[src/rtl/neuron_accumulator.sv]
// neuron_accumulator
//   Forms one neuron's pre-activation sum: bias plus N_INPUTS products of
//   unsigned activations and signed weights, saturated to ACC_W-bit signed.
//   Feeds the sigmoid stage; ovf flags that clamping happened at least once.
//
// Ports
//   clk, rst        clock, synchronous active-high reset
//   start, bias     begin a neuron (sampled in IDLE only), initial acc value
//   in_valid/ready  activation/weight beat handshake (in_data, in_weight)
//   sum_out, ovf    saturated sum and sticky saturation flag
//   out_valid/ready result handshake
//   busy            high whenever not IDLE
module neuron_accumulator #(
  parameter int N_INPUTS = 16,
  parameter int DW       = 8,
  parameter int WW       = 8,
  parameter int ACC_W    = 22
) (
  input  logic                    clk,
  input  logic                    rst,
  input  logic                    start,
  input  logic signed [ACC_W-1:0] bias,
  input  logic                    in_valid,
  input  logic        [DW-1:0]    in_data,
  input  logic signed [WW-1:0]    in_weight,
  output logic                    in_ready,
  output logic signed [ACC_W-1:0] sum_out,
  output logic                    ovf,
  output logic                    out_valid,
  input  logic                    out_ready,
  output logic                    busy
);

  localparam int PW    = DW + WW + 1;
  localparam int CNT_W = $clog2(N_INPUTS + 1);
  localparam logic [CNT_W-1:0]        N_CNT   = CNT_W'(N_INPUTS);
  localparam logic signed [ACC_W-1:0] ACC_MAX = {1'b0, {(ACC_W-1){1'b1}}};
  localparam logic signed [ACC_W-1:0] ACC_MIN = {1'b1, {(ACC_W-1){1'b0}}};

  typedef enum logic [1:0] {IDLE, ACCUM, DONE} state_t;

  state_t                    state_q, state_d;
  logic [CNT_W-1:0]          cnt_p1;
  logic                      vld_p1;
  logic signed [PW-1:0]      prod_p1;
  logic signed [PW-1:0]      prod_d;
  logic signed [ACC_W-1:0]   acc_p2;
  logic                      ovf_p2;
  logic signed [ACC_W:0]     sum_x;
  logic                      beat;

  // The sum is one bit wider than the accumulator, so it cannot wrap.
  function automatic logic signed [ACC_W-1:0] sat_acc(input logic signed [ACC_W:0] s);
    logic signed [ACC_W:0] hi;
    logic signed [ACC_W:0] lo;
    hi = {ACC_MAX[ACC_W-1], ACC_MAX};
    lo = {ACC_MIN[ACC_W-1], ACC_MIN};
    if (s > hi)      sat_acc = ACC_MAX;
    else if (s < lo) sat_acc = ACC_MIN;
    else             sat_acc = s[ACC_W-1:0];
  endfunction

  function automatic logic is_sat(input logic signed [ACC_W:0] s);
    is_sat = (s[ACC_W] != s[ACC_W-1]);
  endfunction

  assign in_ready  = (state_q == ACCUM) && (cnt_p1 < N_CNT);
  assign beat      = in_valid && in_ready;
  assign out_valid = (state_q == DONE);
  assign busy      = (state_q != IDLE);
  assign sum_out   = acc_p2;
  assign ovf       = ovf_p2;

  // Activation is zero-extended so it multiplies as a non-negative value.
  assign prod_d = $signed({1'b0, in_data}) * $signed(in_weight);
  assign sum_x  = $signed({acc_p2[ACC_W-1], acc_p2})
                + $signed({{(ACC_W+1-PW){prod_p1[PW-1]}}, prod_p1});

  always_comb begin
    state_d = state_q;
    case (state_q)
      IDLE:    if (start) state_d = ACCUM;
      // Leave only after the last product has been folded into acc.
      ACCUM:   if ((cnt_p1 == N_CNT) && !vld_p1) state_d = DONE;
      DONE:    if (out_ready) state_d = IDLE;
      default: state_d = IDLE;
    endcase
  end

  // Stage 1: product register (data only, qualified by vld_p1)
  always_ff @(posedge clk) begin
    if (beat) prod_p1 <= prod_d;
  end

  // Stage 2: accumulate with per-addition saturation
  always_ff @(posedge clk) begin
    if (rst) begin
      state_q <= IDLE;
      cnt_p1  <= '0;
      vld_p1  <= 1'b0;
      acc_p2  <= '0;
      ovf_p2  <= 1'b0;
    end else begin
      state_q <= state_d;
      if (state_q == IDLE) begin
        if (start) begin
          acc_p2 <= bias;
          cnt_p1 <= '0;
          ovf_p2 <= 1'b0;
          vld_p1 <= 1'b0;
        end
      end else if (state_q == ACCUM) begin
        vld_p1 <= beat;
        if (beat) cnt_p1 <= cnt_p1 + 1'b1;
        if (vld_p1) begin
          acc_p2 <= sat_acc(sum_x);
          if (is_sat(sum_x)) ovf_p2 <= 1'b1;
        end
      end
    end
  end

endmodule
[config.mk]
export PLATFORM = asap7
export DESIGN_NAME = neuron_accumulator
export DESIGN_NICKNAME = d
export VERILOG_FILES = /design/src/rtl/neuron_accumulator.sv
export SDC_FILE = /design/constraint.sdc
export NUM_CORES = 1
export LEC_CHECK = 0
export ABC_AREA = 1
export BUFFER_PORTS_ARGS = -buffer_cell BUFx4_ASAP7_75t_R
export CELL_PAD_IN_SITES_DETAIL_PLACEMENT = 1
export CELL_PAD_IN_SITES_GLOBAL_PLACEMENT = 1
export CORE_ASPECT_RATIO = 0.6
export CORE_MARGIN = 2.5
export CORE_UTILIZATION = 42
export CORNER = TC
export CTS_CLUSTER_SIZE = 14
export DETAILED_ROUTE_END_ITERATION = 12
export PLACE_DENSITY_LB_ADDON = 0.1
export SETUP_SLACK_MARGIN = 10.0
export SYNTH_ARGS = -nofsm -noshare
export SYNTH_HDL_FRONTEND = slang
export SYNTH_SLANG_ARGS = --single-unit
[constraint.sdc]
# times in ps, capacitances in fF
create_clock -name clk -period 670 [get_ports clk]
set_input_delay 134 -clock clk [delete_from_list [all_inputs] [get_ports clk]]
set_output_delay 134 -clock clk [all_outputs]
set_load 0.5 [all_outputs]
==> summary by stage, run 1 <==
Status
The run finished with clean final reports.

Power
The sum of internal, switching and leakage power is 0.627 mW. In this run the static leakage power is 73.9 nW. IR analysis of the VDD net gives a maximum drop of 2.03 mV. The cell area power density is 6930 nW/um2.

Critical path
The kind of launch point of the worst setup path is a primary input. The type of the worst setup path is primary input to flip-flop. STA classifies the critical path endpoint as a flip-flop. The arrival time reported for the critical path endpoint is 664 ps. The required time of the worst setup path is 717 ps.

The highest net fanout along the worst path is 8.

Floorplan
The die covers 359 um2. The floorplan has 38 rows. The floorplan step set the die width to 22.8 um. The count of boundary I/O pins is 69.

The core region is 182 um2. The die is 15.7 um tall. For this configuration, the core starts out at a cell density of 44.0%.

Clocking
The count of hold-fix buffers inserted at cts is 0. The clock tree synthesis step divided the H-tree into 2 levels. The clock-pin slew on the worst setup and hold paths is 31 ps. The post-CTS setup repair buffer count is 0.

The cell chosen for the clock root is BUFx4. The post-cts gate resize count is 0. The clock insertion delay at the later pin of the skew report is 62 ps. The sink count of the clock tree is 47. TritonCTS created 5 clock buffers. The clock passes through at most 2 buffers. TritonCTS built the clock tree.

Global routing
The largest net degree at the start of global routing is 24. The number of global-route vias before repair is 5940. The first global-routing pass estimated 2990 um of wire. Global routing used 6.33% of the available tracks across all layers. The total overflow left after global routing is 0.

Synth
Synthesis produced a netlist whose cell count is 734. In the synthesized netlist the dominant register cell turns out to be DFFHQNx1. The netlist uses 36 different library cells. Counting every net in the synthesized netlist gives 816.

The share of synthesized flip-flops with an asynchronous set or reset is 0%. The average cell area after synthesis is 0.109 um2. The synthesis-stage register bit count is 47. For this run, the number of Yosys warnings is 1.

Summing every instance area after synthesis gives 80.3 um2. For this run, the register share of the synthesized area comes to 17.1%.

Flow run
Max-cap violations in this run came to 0.

Timing
The ratio of final minimum period to clock period is 92.1%. The final hold violation count came to 0. Setup violations remaining at the end of the flow were counted as 0. Timing would allow up to 1620 MHz.

At the pin with the least slew margin, the transition time is 170 ps. The tightest slew margin relative to the limit is 46.8%. The worst path in the final design needs a cycle of 617 ps, including I/O delays and setup. The worst-case setup margin in the final layout is 52.9 ps. The tightest hold path in the finished design has a slack of 62.8 ps.

The clock arrives with 4.83 ps of skew. The number of max-slew violations in the final report is 0. The setup total negative slack is 0 ps. Setup repair after global routing left no endpoint under its margin.

Drt
The number of antenna-violating nets in the routed design is 0. The routed via count is 5895. The iteration-0 DRC count of the detailed router is 92. The via-per-instance ratio is 6.67.

The pre-antenna-repair detailed-routing pass consisted of 2 iterations. The routed length per placed instance is 2.13 um. Summed over all layers, the routed wires come to 1880 um. The DRC violation count after routing is 0.

Placement
The pre-CTS setup slack is -16.3 ps. The quantity of I/O buffers inserted on ports is 68. The total half-perimeter wirelength after legalization and detailed placement is 1620 um. Summing all placed instances gives a cell area of 89.5 um2.

The number of placed instances, taps included is 876. The global placement routability congestion is 0.571.

Min path
The class of the worst hold path is flip-flop to flip-flop.

Final layout
The finished layout holds 884 standard cells, fillers aside. The final layout contains 889 nets. Measured on the finished design, the core utilization comes to 49.7%. The count of filler cells inserted in the layout is 1345.

The area growth from synthesis to layout is 12.8%. 0 antenna diodes ended up in the layout. In the final layout, the share of cells above drive strength 1 is 35.1%. The area of all placed cells without fillers is 90.5 um2.
-- metal layers --
| layer | vias up | wire, um | GRT usage (%) |
|---|---|---|---|
| M7 | - | 0 | 0 |
| M6 | 0 | 0 | 0 |
| M5 | 2 | 51 | 1.04 |
| M4 | 50 | 129 | 1.83 |
| M3 | 219 | 802 | 11.5 |
| M2 | 3297 | 895 | 16.2 |
| M1 | 2327 | - | - |
-- sequential cells by signal, summed over array words and instances (netlist names) --
register / cells
cnt_p1: 5
ovf: 1
prod_p1: 16
state_q: 2
sum_out: 22
vld_p1: 1
-- synth_stat cells, types with 2 or more instances --
cell type / n / area (um2)
INVx1: 152 / 6.65
AO21x1: 56 / 4.90
AND3x1: 21 / 1.84
XNOR2x2: 11 / 1.76
NAND2x1: 45 / 3.94
AOI221x1: 8 / 1.63
OA211x2: 2 / 0.233
XOR2x2: 43 / 6.90
AOI21x1: 40 / 4.67
AND2x2: 79 / 6.91
NAND2x2: 4 / 0.583
AOI22x1: 3 / 0.437
FAx1: 39 / 7.96
XOR2x1: 4 / 0.700
OAI22x1: 2 / 0.292
BUFx2: 20 / 1.46
DFFHQNx1: 47 / 13.7
OAI21x1: 24 / 2.80
NOR2x1: 64 / 5.60
OR3x1: 8 / 0.700
NAND3x1: 3 / 0.481
AO32x1: 2 / 0.233
OA21x2: 40 / 4.08
BUFx3: 5 / 0.437
-- cell type report --
class                      count  area [um2]  share of cell area, %
inverter                     155        6.90                   7.62
timing repair buffer          92        9.04                   9.99
clock buffer                   5       0.510                  0.564
sequential                    47        13.7                   15.1
tap                           76        2.22                   2.45
clock inverter                 3       0.496                  0.548
multi-input combinational    506        57.6                   63.7
-- worst max-delay path, stage by stage --
cell,delay (ps)
BUFx4,30
AND2x2,28
FAx1,39
INVx1,20
FAx1,45
INVx1,19
FAx1,57
INVx1,20
FAx1,62
AND2x2,35
NOR2x1,17
AND2x2,24
AO21x1,24
OAI21x1,11
AND2x2,23
NAND2x1,14
AOI21x1,16
XOR2x1,27
AOI21x1,13
-- cells in the final DEF (no fill, tap or decap), types with 11 or more instances in the layout --
cell | netlist | layout
INVx1 | 152 | 152
AND2x2 | 79 | 79
BUFx4 | 0 | 73
NOR2x1 | 64 | 64
AO21x1 | 56 | 56
DFFHQNx1 | 47 | 47
NAND2x1 | 45 | 45
XOR2x2 | 43 | 43
AOI21x1 | 40 | 40
OA21x2 | 40 | 40
FAx1 | 39 | 39
OAI21x1 | 24 | 24
BUFx3 | 5 | 24
AND3x1 | 21 | 21
XNOR2x2 | 11 | 11
-- worst paths after layout --
kind | startpoint | cells after the start | slack [ps] | endpoint
setup / recovery | in_weight[3] | 19 | 53 | prod_p1[14]$_DFFE_PP_
hold / removal | prod_p1[11]$_DFFE_PP_ | 1 | 63 | prod_p1[11]$_DFFE_PP_
setup reg to reg | sum_out[0]$_SDFFE_PP0P_ | 16 | 57 | sum_out[5]$_SDFFE_PP0P_
hold reg to reg | prod_p1[11]$_DFFE_PP_ | 1 | 63 | prod_p1[11]$_DFFE_PP_
-- cells by family after synthesis --
logic type                 after synthesis  share of synthesized area (%)
DFF                                     47                           17.1
AOI/OAI and AO/OA                      179                           24.4
adders and majority gates               39                           9.92
and+or+nand+nor                        229                           25.7
xor gates and xnor gates                59                           11.9
buffers and inverters                  181                           11.1
-- where the power goes --
| part | internal, mW | switching [mW] |
|---|---|---|
| Combinational | 0.223 | 0.220 |
| Clock | 0.0163 | 0.0327 |
| Sequential | 0.112 | 0.0220 |
No activity file was read; power rests on OpenSTA's default activity.
==> run 2: changes to the inputs <==
Settings changed: ABC_AREA 1 to unset.
==> summary by stage, run 2 <==
Status
The run finished, with violations left. The final reports fail on negative setup slack.

Floorplan
The die height is 15.5 um (-1.4%). The core outline area is 178 um2 (-2.1%). The count of standard-cell rows is 38 (unchanged).

The count of boundary I/O pins is 69 (unchanged). The effective utilization at floorplan is 43.1% (-0.91 points). The die footprint was 348 um2 (-3.1%).

The die span in x is 22.5 um (-1.6%).

Placement
The total half-perimeter wirelength after legalization and detailed placement is 1590 um (-2.0%). The standard cell area after detailed placement is 89.6 um2 (about the same). The quantity of I/O buffers inserted on ports is 68 (unchanged). The global placement routability congestion is 0.572 (+0.25%).

Critical path
The highest net fanout along the worst path is 5 (-3). The type of the worst setup path is flip-flop to flip-flop. STA classifies the critical path startpoint as a flip-flop. STA classifies the critical path endpoint as a flip-flop. The arrival time reported for the critical path endpoint is 728 ps (+64 ps). The required time of the worst setup path was 727 ps (+10 ps). The largest stage delay on the critical path was 71 ps (+10 ps). The signal on the critical path passes through OR2x2, FAx1, FAx1, MAJx2, MAJx2, AO22x2, OA211x2, OA21x2, OR4x2, AO21x1, OA21x2, FAx1, AND2x2, AO21x2, BUFx4f, AO221x1, OA211x2.

The cell with the biggest individual delay on the critical path is FAx1. The most used cell along the critical path is FAx1.

Timing
The ratio of final minimum period to clock period is 100% (+8.0 points). The worst-case setup margin in the final layout came to -0.861 ps (-53.8 ps). The clock tree skew after final layout was 5.19 ps (+0.369 ps). The tightest slew margin relative to the limit is 46.0% (-0.76 points). The number of max-slew violations in the final report came to 0 (unchanged). The number of failing setup endpoints in the final timing report is 2 (+2). The final hold violation count is 0 (unchanged). The achievable frequency was 1490 MHz (-8.0%). The actual slew at the worst max-slew pin is 173 ps (+2.45 ps). Setup repair after global routing could not meet its margin everywhere. The setup total negative slack was -0.866 ps (-0.866 ps). The final period demand of the worst path was 671 ps (+53.8 ps).

Final layout
The number of antenna diodes is 0 (unchanged). The share of post-route cells with drive strength above 1 was 51.4% (+16 points). The area growth from synthesis to layout is 19.7%. The area occupied by multi-input gates was 57.4 um2 (-0.46%). The core utilization of the finished layout came to 51.6% (+2.0 points). The area taken by flip-flops and latches is 13.7 um2 (unchanged).

The count of filler cells inserted in the layout was 1290 (-4.1%). The number of nets in the layout is 842 (-5.3%). The most common library cell in the layout ignoring fill and taps is INVx1. The flip-flop count of the largest register after layout was 22 (unchanged). In the layout the commonest cells are INVx1 (92), BUFx3 (74), BUFx4 (72).

The area of all placed cells without fillers is 92.1 um2 (+1.8%).

Synth
Of all cell types, the one taking the most synthesized area is DFFHQNx1. The mapped cell area is 76.9 um2 (-4.2%). The main flop type after synthesis is DFFHQNx1.

The cell count after synthesis is 641 (-13%). Among all cell types in the netlist, the one instantiated most often is INVx1. The share of synthesized flip-flops with an asynchronous set or reset came to 0% (unchanged). The fraction of the yosys area taken by sequential cells is 17.8% (+0.74 points). The area share of the leading cell type in the synthesized netlist was 17.8% (+0.74 points).

The average cell area after synthesis came to 0.120 um2 (+9.7%). The synthesis-stage register bit count is 47 (unchanged). The number of warnings reported in the yosys synthesis log came to 1 (unchanged). Ranked by total cell area, the synthesized netlist is headed by DFFHQNx1 (18%), FAx1 (10%), XNOR2x2 (9.2%), AND2x2 (7.5%), INVx1 (5.3%). The net count after synthesis was 723 (-11%). The post-synthesis cell type count is 39 (+8.3%). Ranked by instance count, the synthesized netlist is headed by INVx1 (94), AND2x2 (66), DFFHQNx1 (47).

Drt
The number of iterations in the first detailed-routing pass came to 4 (+2). The number of antenna-violating nets in the routed design is 0 (unchanged). The DRC violation count after routing was 0 (unchanged). The via-per-instance ratio came to 7.18 (+7.7%). The routed length per placed instance was 2.30 um (+8.3%). The iteration-0 DRC count of the detailed router is 143 (+55%). The detailed-route wire length is 1930 um (+2.6%). The routed via count is 6013 (+2.0%).

Power
The cell area power density came to 7190 nW/um2 (+3.8%). The design internal power came to 0.399 mW (+13%). The fraction of power spent switching nets came to 39.8% (-4.1 points).

The combinational fraction of design power is 71.7% (+0.9 points). The worst vdd rail ir drop came to 1.89 mV (-7.1%). The sum of internal, switching and leakage power was 0.663 mW (+5.7%). The net switching power came to 0.264 mW (-4.2%). The static leakage is 78.8 nW (+6.5%). The sequential power share is 20.9% (-0.5 points). The share of total power in the clock network is 7.4% (-0.4 points).

Global routing
The wire length of the first global-routing pass is 2970 um (-0.67%). The remaining global-route overflow is 0 (unchanged). The number of global-route vias before repair was 5803 (-2.3%). The largest net degree at the start of global routing was 28 (+17%). The combined global-route utilization of all metal layers is 6.49% (+0.16 points).

Clocking
TritonCTS built the clock tree. The count of hold-fix buffers inserted at cts was 0 (unchanged). The root buffer cell chosen for the clock tree is BUFx4. The maximum clock path buffer count came to 2 (unchanged). The number of buffers created by CTS is 5 (unchanged).

The sink count of the clock tree is 47 (unchanged). The clock insertion delay at the later pin of the skew report came to 62 ps (about the same). The CTS H-tree depth is 2 (unchanged).

The clock-pin slew on the worst setup and hold paths is 32 ps (about the same).

Flow run
The number of max-cap violations is 0 (unchanged).

Min path
In this run the worst hold path is classified as flip-flop to flip-flop.
-- run 2: changes by cell type after synthesis, moves of 16 or more --
cell and change:
AO21x1 -18, OA21x2 -19, AO221x1 +18, MAJx2 +19, NOR2x1 -49, XNOR2x2 +33, INVx1 -58, OA211x2 +23
XOR2x2 -18, OR2x2 +16, AOI21x1 -26
-- run 2: cells by family after synthesis --
family | count (synthesis) | synth area share [%]
flops | 47 | 17.8
buf+inv | 127 | 8.53
xor+xnor | 76 | 16.0
fa+ha+maj | 58 | 13.6
simple gates | 185 | 21.6
compound gates | 148 | 22.5
-- run 2: power groups by stage --
stage	Combinational, mW	Clock (mW)	Sequential (mW)
detailed placement	0.459	0	0.142
floorplan	0.377	0	0.136
finish	0.475	0.0489	0.139
global placement	0.453	0	0.142
global route	0.497	0.0527	0.140
CTS	0.463	0.0498	0.139
-- run 2: area by class of cell --
cell class / instances / area share (%)
Clock buffer: 5 / 0.554
Clock inverter: 3 / 0.317
Inverter: 94 / 4.51
Multi-Input combinational cell: 467 / 62.3
Sequential cell: 47 / 14.9
Tap cell: 76 / 2.41
Timing Repair Buffer: 145 / 15.0
-- run 2: final timing paths --
path                                           start                 endpoint  slack [ps]  cells after the start
worst max-delay path            prod_p1[0]$_DFFE_PP_  sum_out[9]$_SDFFE_PP0P_        -0.9                     17
worst min register to register      ovf$_SDFFE_PP0P_         ovf$_SDFFE_PP0P_          53                      1
worst min-delay path                ovf$_SDFFE_PP0P_         ovf$_SDFFE_PP0P_          53                      1
worst max register to register  prod_p1[0]$_DFFE_PP_  sum_out[9]$_SDFFE_PP0P_        -0.9                     17
-- run 2: critical path, delay by kind of cell, from the launching register on --
family / cells / cell delay (ps)
adder cells (fa/ha/maj): 5 / 218
flip-flops: 1 / 58
AND/OR/NAND/NOR: 3 / 116
buffers and inverters: 1 / 26
AO/OA/AOI/OAI: 8 / 243
-- run 2: stage by stage --
stage | hold slack [ps] | std cells | worst slack, ps
2_1_floorplan | 51.4 | 641 | -22.8
3_3_place_gp | 53.7 | 813 | -41.1
3_5_place_dp | 54.1 | 813 | -60.7
4_1_cts | 53.4 | 824 | 7.41
5_1_grt | 56.0 | 837 | -18.8
6_report | 53.1 | 837 | -0.861
-- run 2: routing by layer --
layer  global-route usage [%]  share of wire, %  wire, um  vias up
M1                          -                 -         -     2265
M2                       16.4                44       854     3404
M3                       11.6                44       850      284
M4                       2.48               9.0       174       60
M5                       1.09               2.5        48        0
M6                          0                 0         0        0
M7                          0                 0         0        -
-- run 2: repair_timing --
item / CTS / global route
setup buffers: 3 / 11
pin swaps: 3 / 23
resized for setup: 0 / 11
cloned: 0 / 2
setup endpoints to repair: 17 / 22
==> run 3: changes to the inputs <==
Settings changed: PLACE_DENSITY_LB_ADDON 0.1 to 0.2.
==> summary by stage, run 3 (synthesis results as in run 2) <==
Placement
The global placement routability congestion is 0.558 (-2.4%). The quantity of I/O buffers inserted on ports is 68 (unchanged). The total half-perimeter wirelength after legalization and detailed placement is 1580 um (-0.77%).

Final layout
The share of post-route cells with drive strength above 1 is 51.3% (-0.067 points). The most common library cell in the layout ignoring fill and taps is INVx1. The number of antenna diodes is 0 (unchanged).

The number of nets in the layout is 843 (+0.12%). In the layout the commonest cells are INVx1 (92), BUFx3 (69), BUFx4 (66). From synthesis to final layout, the design area changed by 21.3%. The core utilization of the finished layout came to 52.3% (+0.69 points). The flip-flop count of the largest register after layout is 22 (unchanged).

Clocking
The count of hold-fix buffers inserted at cts was 0 (unchanged). The maximum clock path buffer count is 2 (unchanged). The sink count of the clock tree was 47 (unchanged). The number of buffers created by CTS is 5 (unchanged). The clock insertion delay at the later pin of the skew report came to 60 ps (-2 ps). TritonCTS built the clock tree. The CTS H-tree depth is 2 (unchanged). The clock-pin slew on the worst setup and hold paths is 29 ps (-3 ps). The cell chosen for the clock root is BUFx4.

Floorplan
The core outline area is 178 um2 (unchanged). The die footprint is 348 um2 (unchanged). The effective utilization at floorplan is 43.1% (unchanged). The die height came to 15.5 um (unchanged). The count of boundary I/O pins is 69 (unchanged).

The die span in x is 22.5 um (unchanged). The count of standard-cell rows is 38 (unchanged).

Timing
The tightest slew margin relative to the limit came to 47.1% (+1.1 points). The number of failing setup endpoints in the final timing report is 0 (-2). The final period demand of the worst path is 655 ps (-16.3 ps). The number of max-slew violations in the final report was 0 (unchanged).

The clock tree skew after final layout is 4.29 ps (-0.902 ps). The actual slew at the worst max-slew pin is 169 ps (-3.45 ps). Setup repair after global routing could not meet its margin everywhere. The achievable frequency is 1530 MHz (+2.5%). The ratio of final minimum period to clock period is 97.7% (-2.4 points). The final hold violation count is 0 (unchanged).

Flow run
The number of max-cap violations was 0 (unchanged).

Power
The worst vdd rail ir drop is 1.90 mV (+0.63%). The design internal power is 0.420 mW (+5.4%). The net switching power was 0.261 mW (-0.88%). The sum of internal, switching and leakage power is 0.682 mW (+2.9%). The static leakage is 80.8 nW (+2.6%). The cell area power density is 7300 nW/um2 (+1.5%).

The share of total power in the clock network is 9.6% (+2.2 points). The sequential power share is 20.3% (-0.6 points). The fraction of power spent switching nets is 38.3% (-1.5 points). The combinational fraction of design power is 70.1% (-1.6 points).

Global routing
The number of global-route vias before repair was 5699 (-1.8%). The wire length of the first global-routing pass was 2960 um (-0.44%). The combined global-route utilization of all metal layers is 6.46% (-0.032 points).

The remaining global-route overflow is 0 (unchanged). The largest net degree at the start of global routing was 28 (unchanged).

Drt
The routed length per placed instance is 2.25 um (-2.4%). The via-per-instance ratio is 7.15 (-0.45%). The number of iterations in the first detailed-routing pass is 4 (unchanged). The routed via count is 5993 (-0.33%). The number of antenna-violating nets in the routed design came to 0 (unchanged). The detailed-route wire length is 1880 um (-2.3%). The iteration-0 DRC count of the detailed router is 154 (+7.7%).

The DRC violation count after routing is 0 (unchanged).

Min path
For hold timing, the worst endpoint is ovf$_SDFFE_PP0P_. The hold-critical path depth is 1 (unchanged). The worst hold path belongs to the class flip-flop to flip-flop. The worst hold path begins at ovf$_SDFFE_PP0P_.

Critical path
The critical register-to-register path startpoint is sum_out[0]$_SDFFE_PP0P_. The arrival time reported for the critical path endpoint is 710 ps (-18 ps). The register-to-register setup slack came to 15 ps (+16 ps).

The path depth of the worst reg2reg path was 17 (unchanged). The highest net fanout along the worst path is 11 (+6). The required time of the worst setup path is 726 ps (about the same).

The type of the worst setup path is flip-flop to flip-flop. STA classifies the critical path endpoint as a flip-flop. STA classifies the critical path startpoint as a flip-flop. The reg-to-reg endpoint is sum_out[12]$_SDFFE_PP0P_.

Status
The flow ran to the end, and the final reports show no timing, DRC or antenna violations.
run 3: stage by stage:
| stage | worst slack [ps] | hold slack [ps] | cells | cell area, um2 | setup TNS (ps) |
|---|---|---|---|---|---|
| 2_1_floorplan | -22.8 | 51.4 | 641 | 78.2 | -46.1 |
| 3_3_place_gp | -38.5 | 53.7 | 813 | 89.7 | -97.4 |
| 3_5_place_dp | -52.7 | 55.8 | 813 | 89.7 | -141 |
| 4_1_cts | 11.7 | 55.4 | 823 | 91.1 | 0 |
| 5_1_grt | -0.712 | 57.6 | 838 | 93.3 | -0.712 |
| 6_report | 15.4 | 54.4 | 838 | 93.3 | 0 |
run 3: area by class of cell:
class / count / area [um2]
multi-input cells: 467 / 57.6
well taps: 76 / 2.22
inverters: 94 / 4.16
flip-flops and latches: 47 / 13.7
clock buffers: 8 / 1.22
fillers: 1306 / 85.1
repair buffers: 146 / 14.4
run 3: worst max path at each step:
stage                            startpoint                        to  slack, ps  cells after the start
floorplan                        in_data[2]     prod_p1[14]$_DFFE_PP_        -23                     18
global placement                 in_data[3]     prod_p1[13]$_DFFE_PP_        -38                     20
detailed placement               in_data[3]     prod_p1[13]$_DFFE_PP_        -53                     20
CTS                 sum_out[0]$_SDFFE_PP0P_  sum_out[13]$_SDFFE_PP0P_         12                     17
global route        sum_out[0]$_SDFFE_PP0P_  sum_out[12]$_SDFFE_PP0P_       -0.7                     17
finish              sum_out[0]$_SDFFE_PP0P_  sum_out[12]$_SDFFE_PP0P_         15                     17
run 3: critical path, cell delays in order (launching register included):
cell and delay, ps:
DFFHQNx1 57, OR2x2 32, FAx1 36, FAx1 38, MAJx2 37, MAJx2 29
AO22x2 32, OA211x2 39, OA21x2 33, OR4x2 45, AO21x1 22, OA21x2 21
FAx1 66, AND2x2 38, AO21x2 29, BUFx6f 23, AO221x1 31, OA211x2 35
run 3: power by group through the flow:
stage / Combinational [mW] / Sequential [mW] / Clock (mW)
6_report: 0.478 / 0.138 / 0.0657
5_1_grt: 0.502 / 0.140 / 0.0693
4_1_cts: 0.461 / 0.138 / 0.0662
3_5_place_dp: 0.458 / 0.142 / 0
3_3_place_gp: 0.452 / 0.141 / 0
2_1_floorplan: 0.377 / 0.136 / 0
run 3: metal layers:
layer | track usage, % | up-vias | wire length [um]
M6 | 0 | 0 | 0
M1 | - | 2268 | -
M7 | 0 | - | 0
M5 | 1.28 | 0 | 57
M2 | 16.6 | 3398 | 818
M4 | 1.93 | 59 | 164
M3 | 11.6 | 268 | 843
run 3: timing repair:
action / in CTS / in global routing
pin swaps: 2 / 29
endpoints found under the setup margin: 14 / 23
setup buffers: 2 / 16
gates resized for setup: 0 / 26
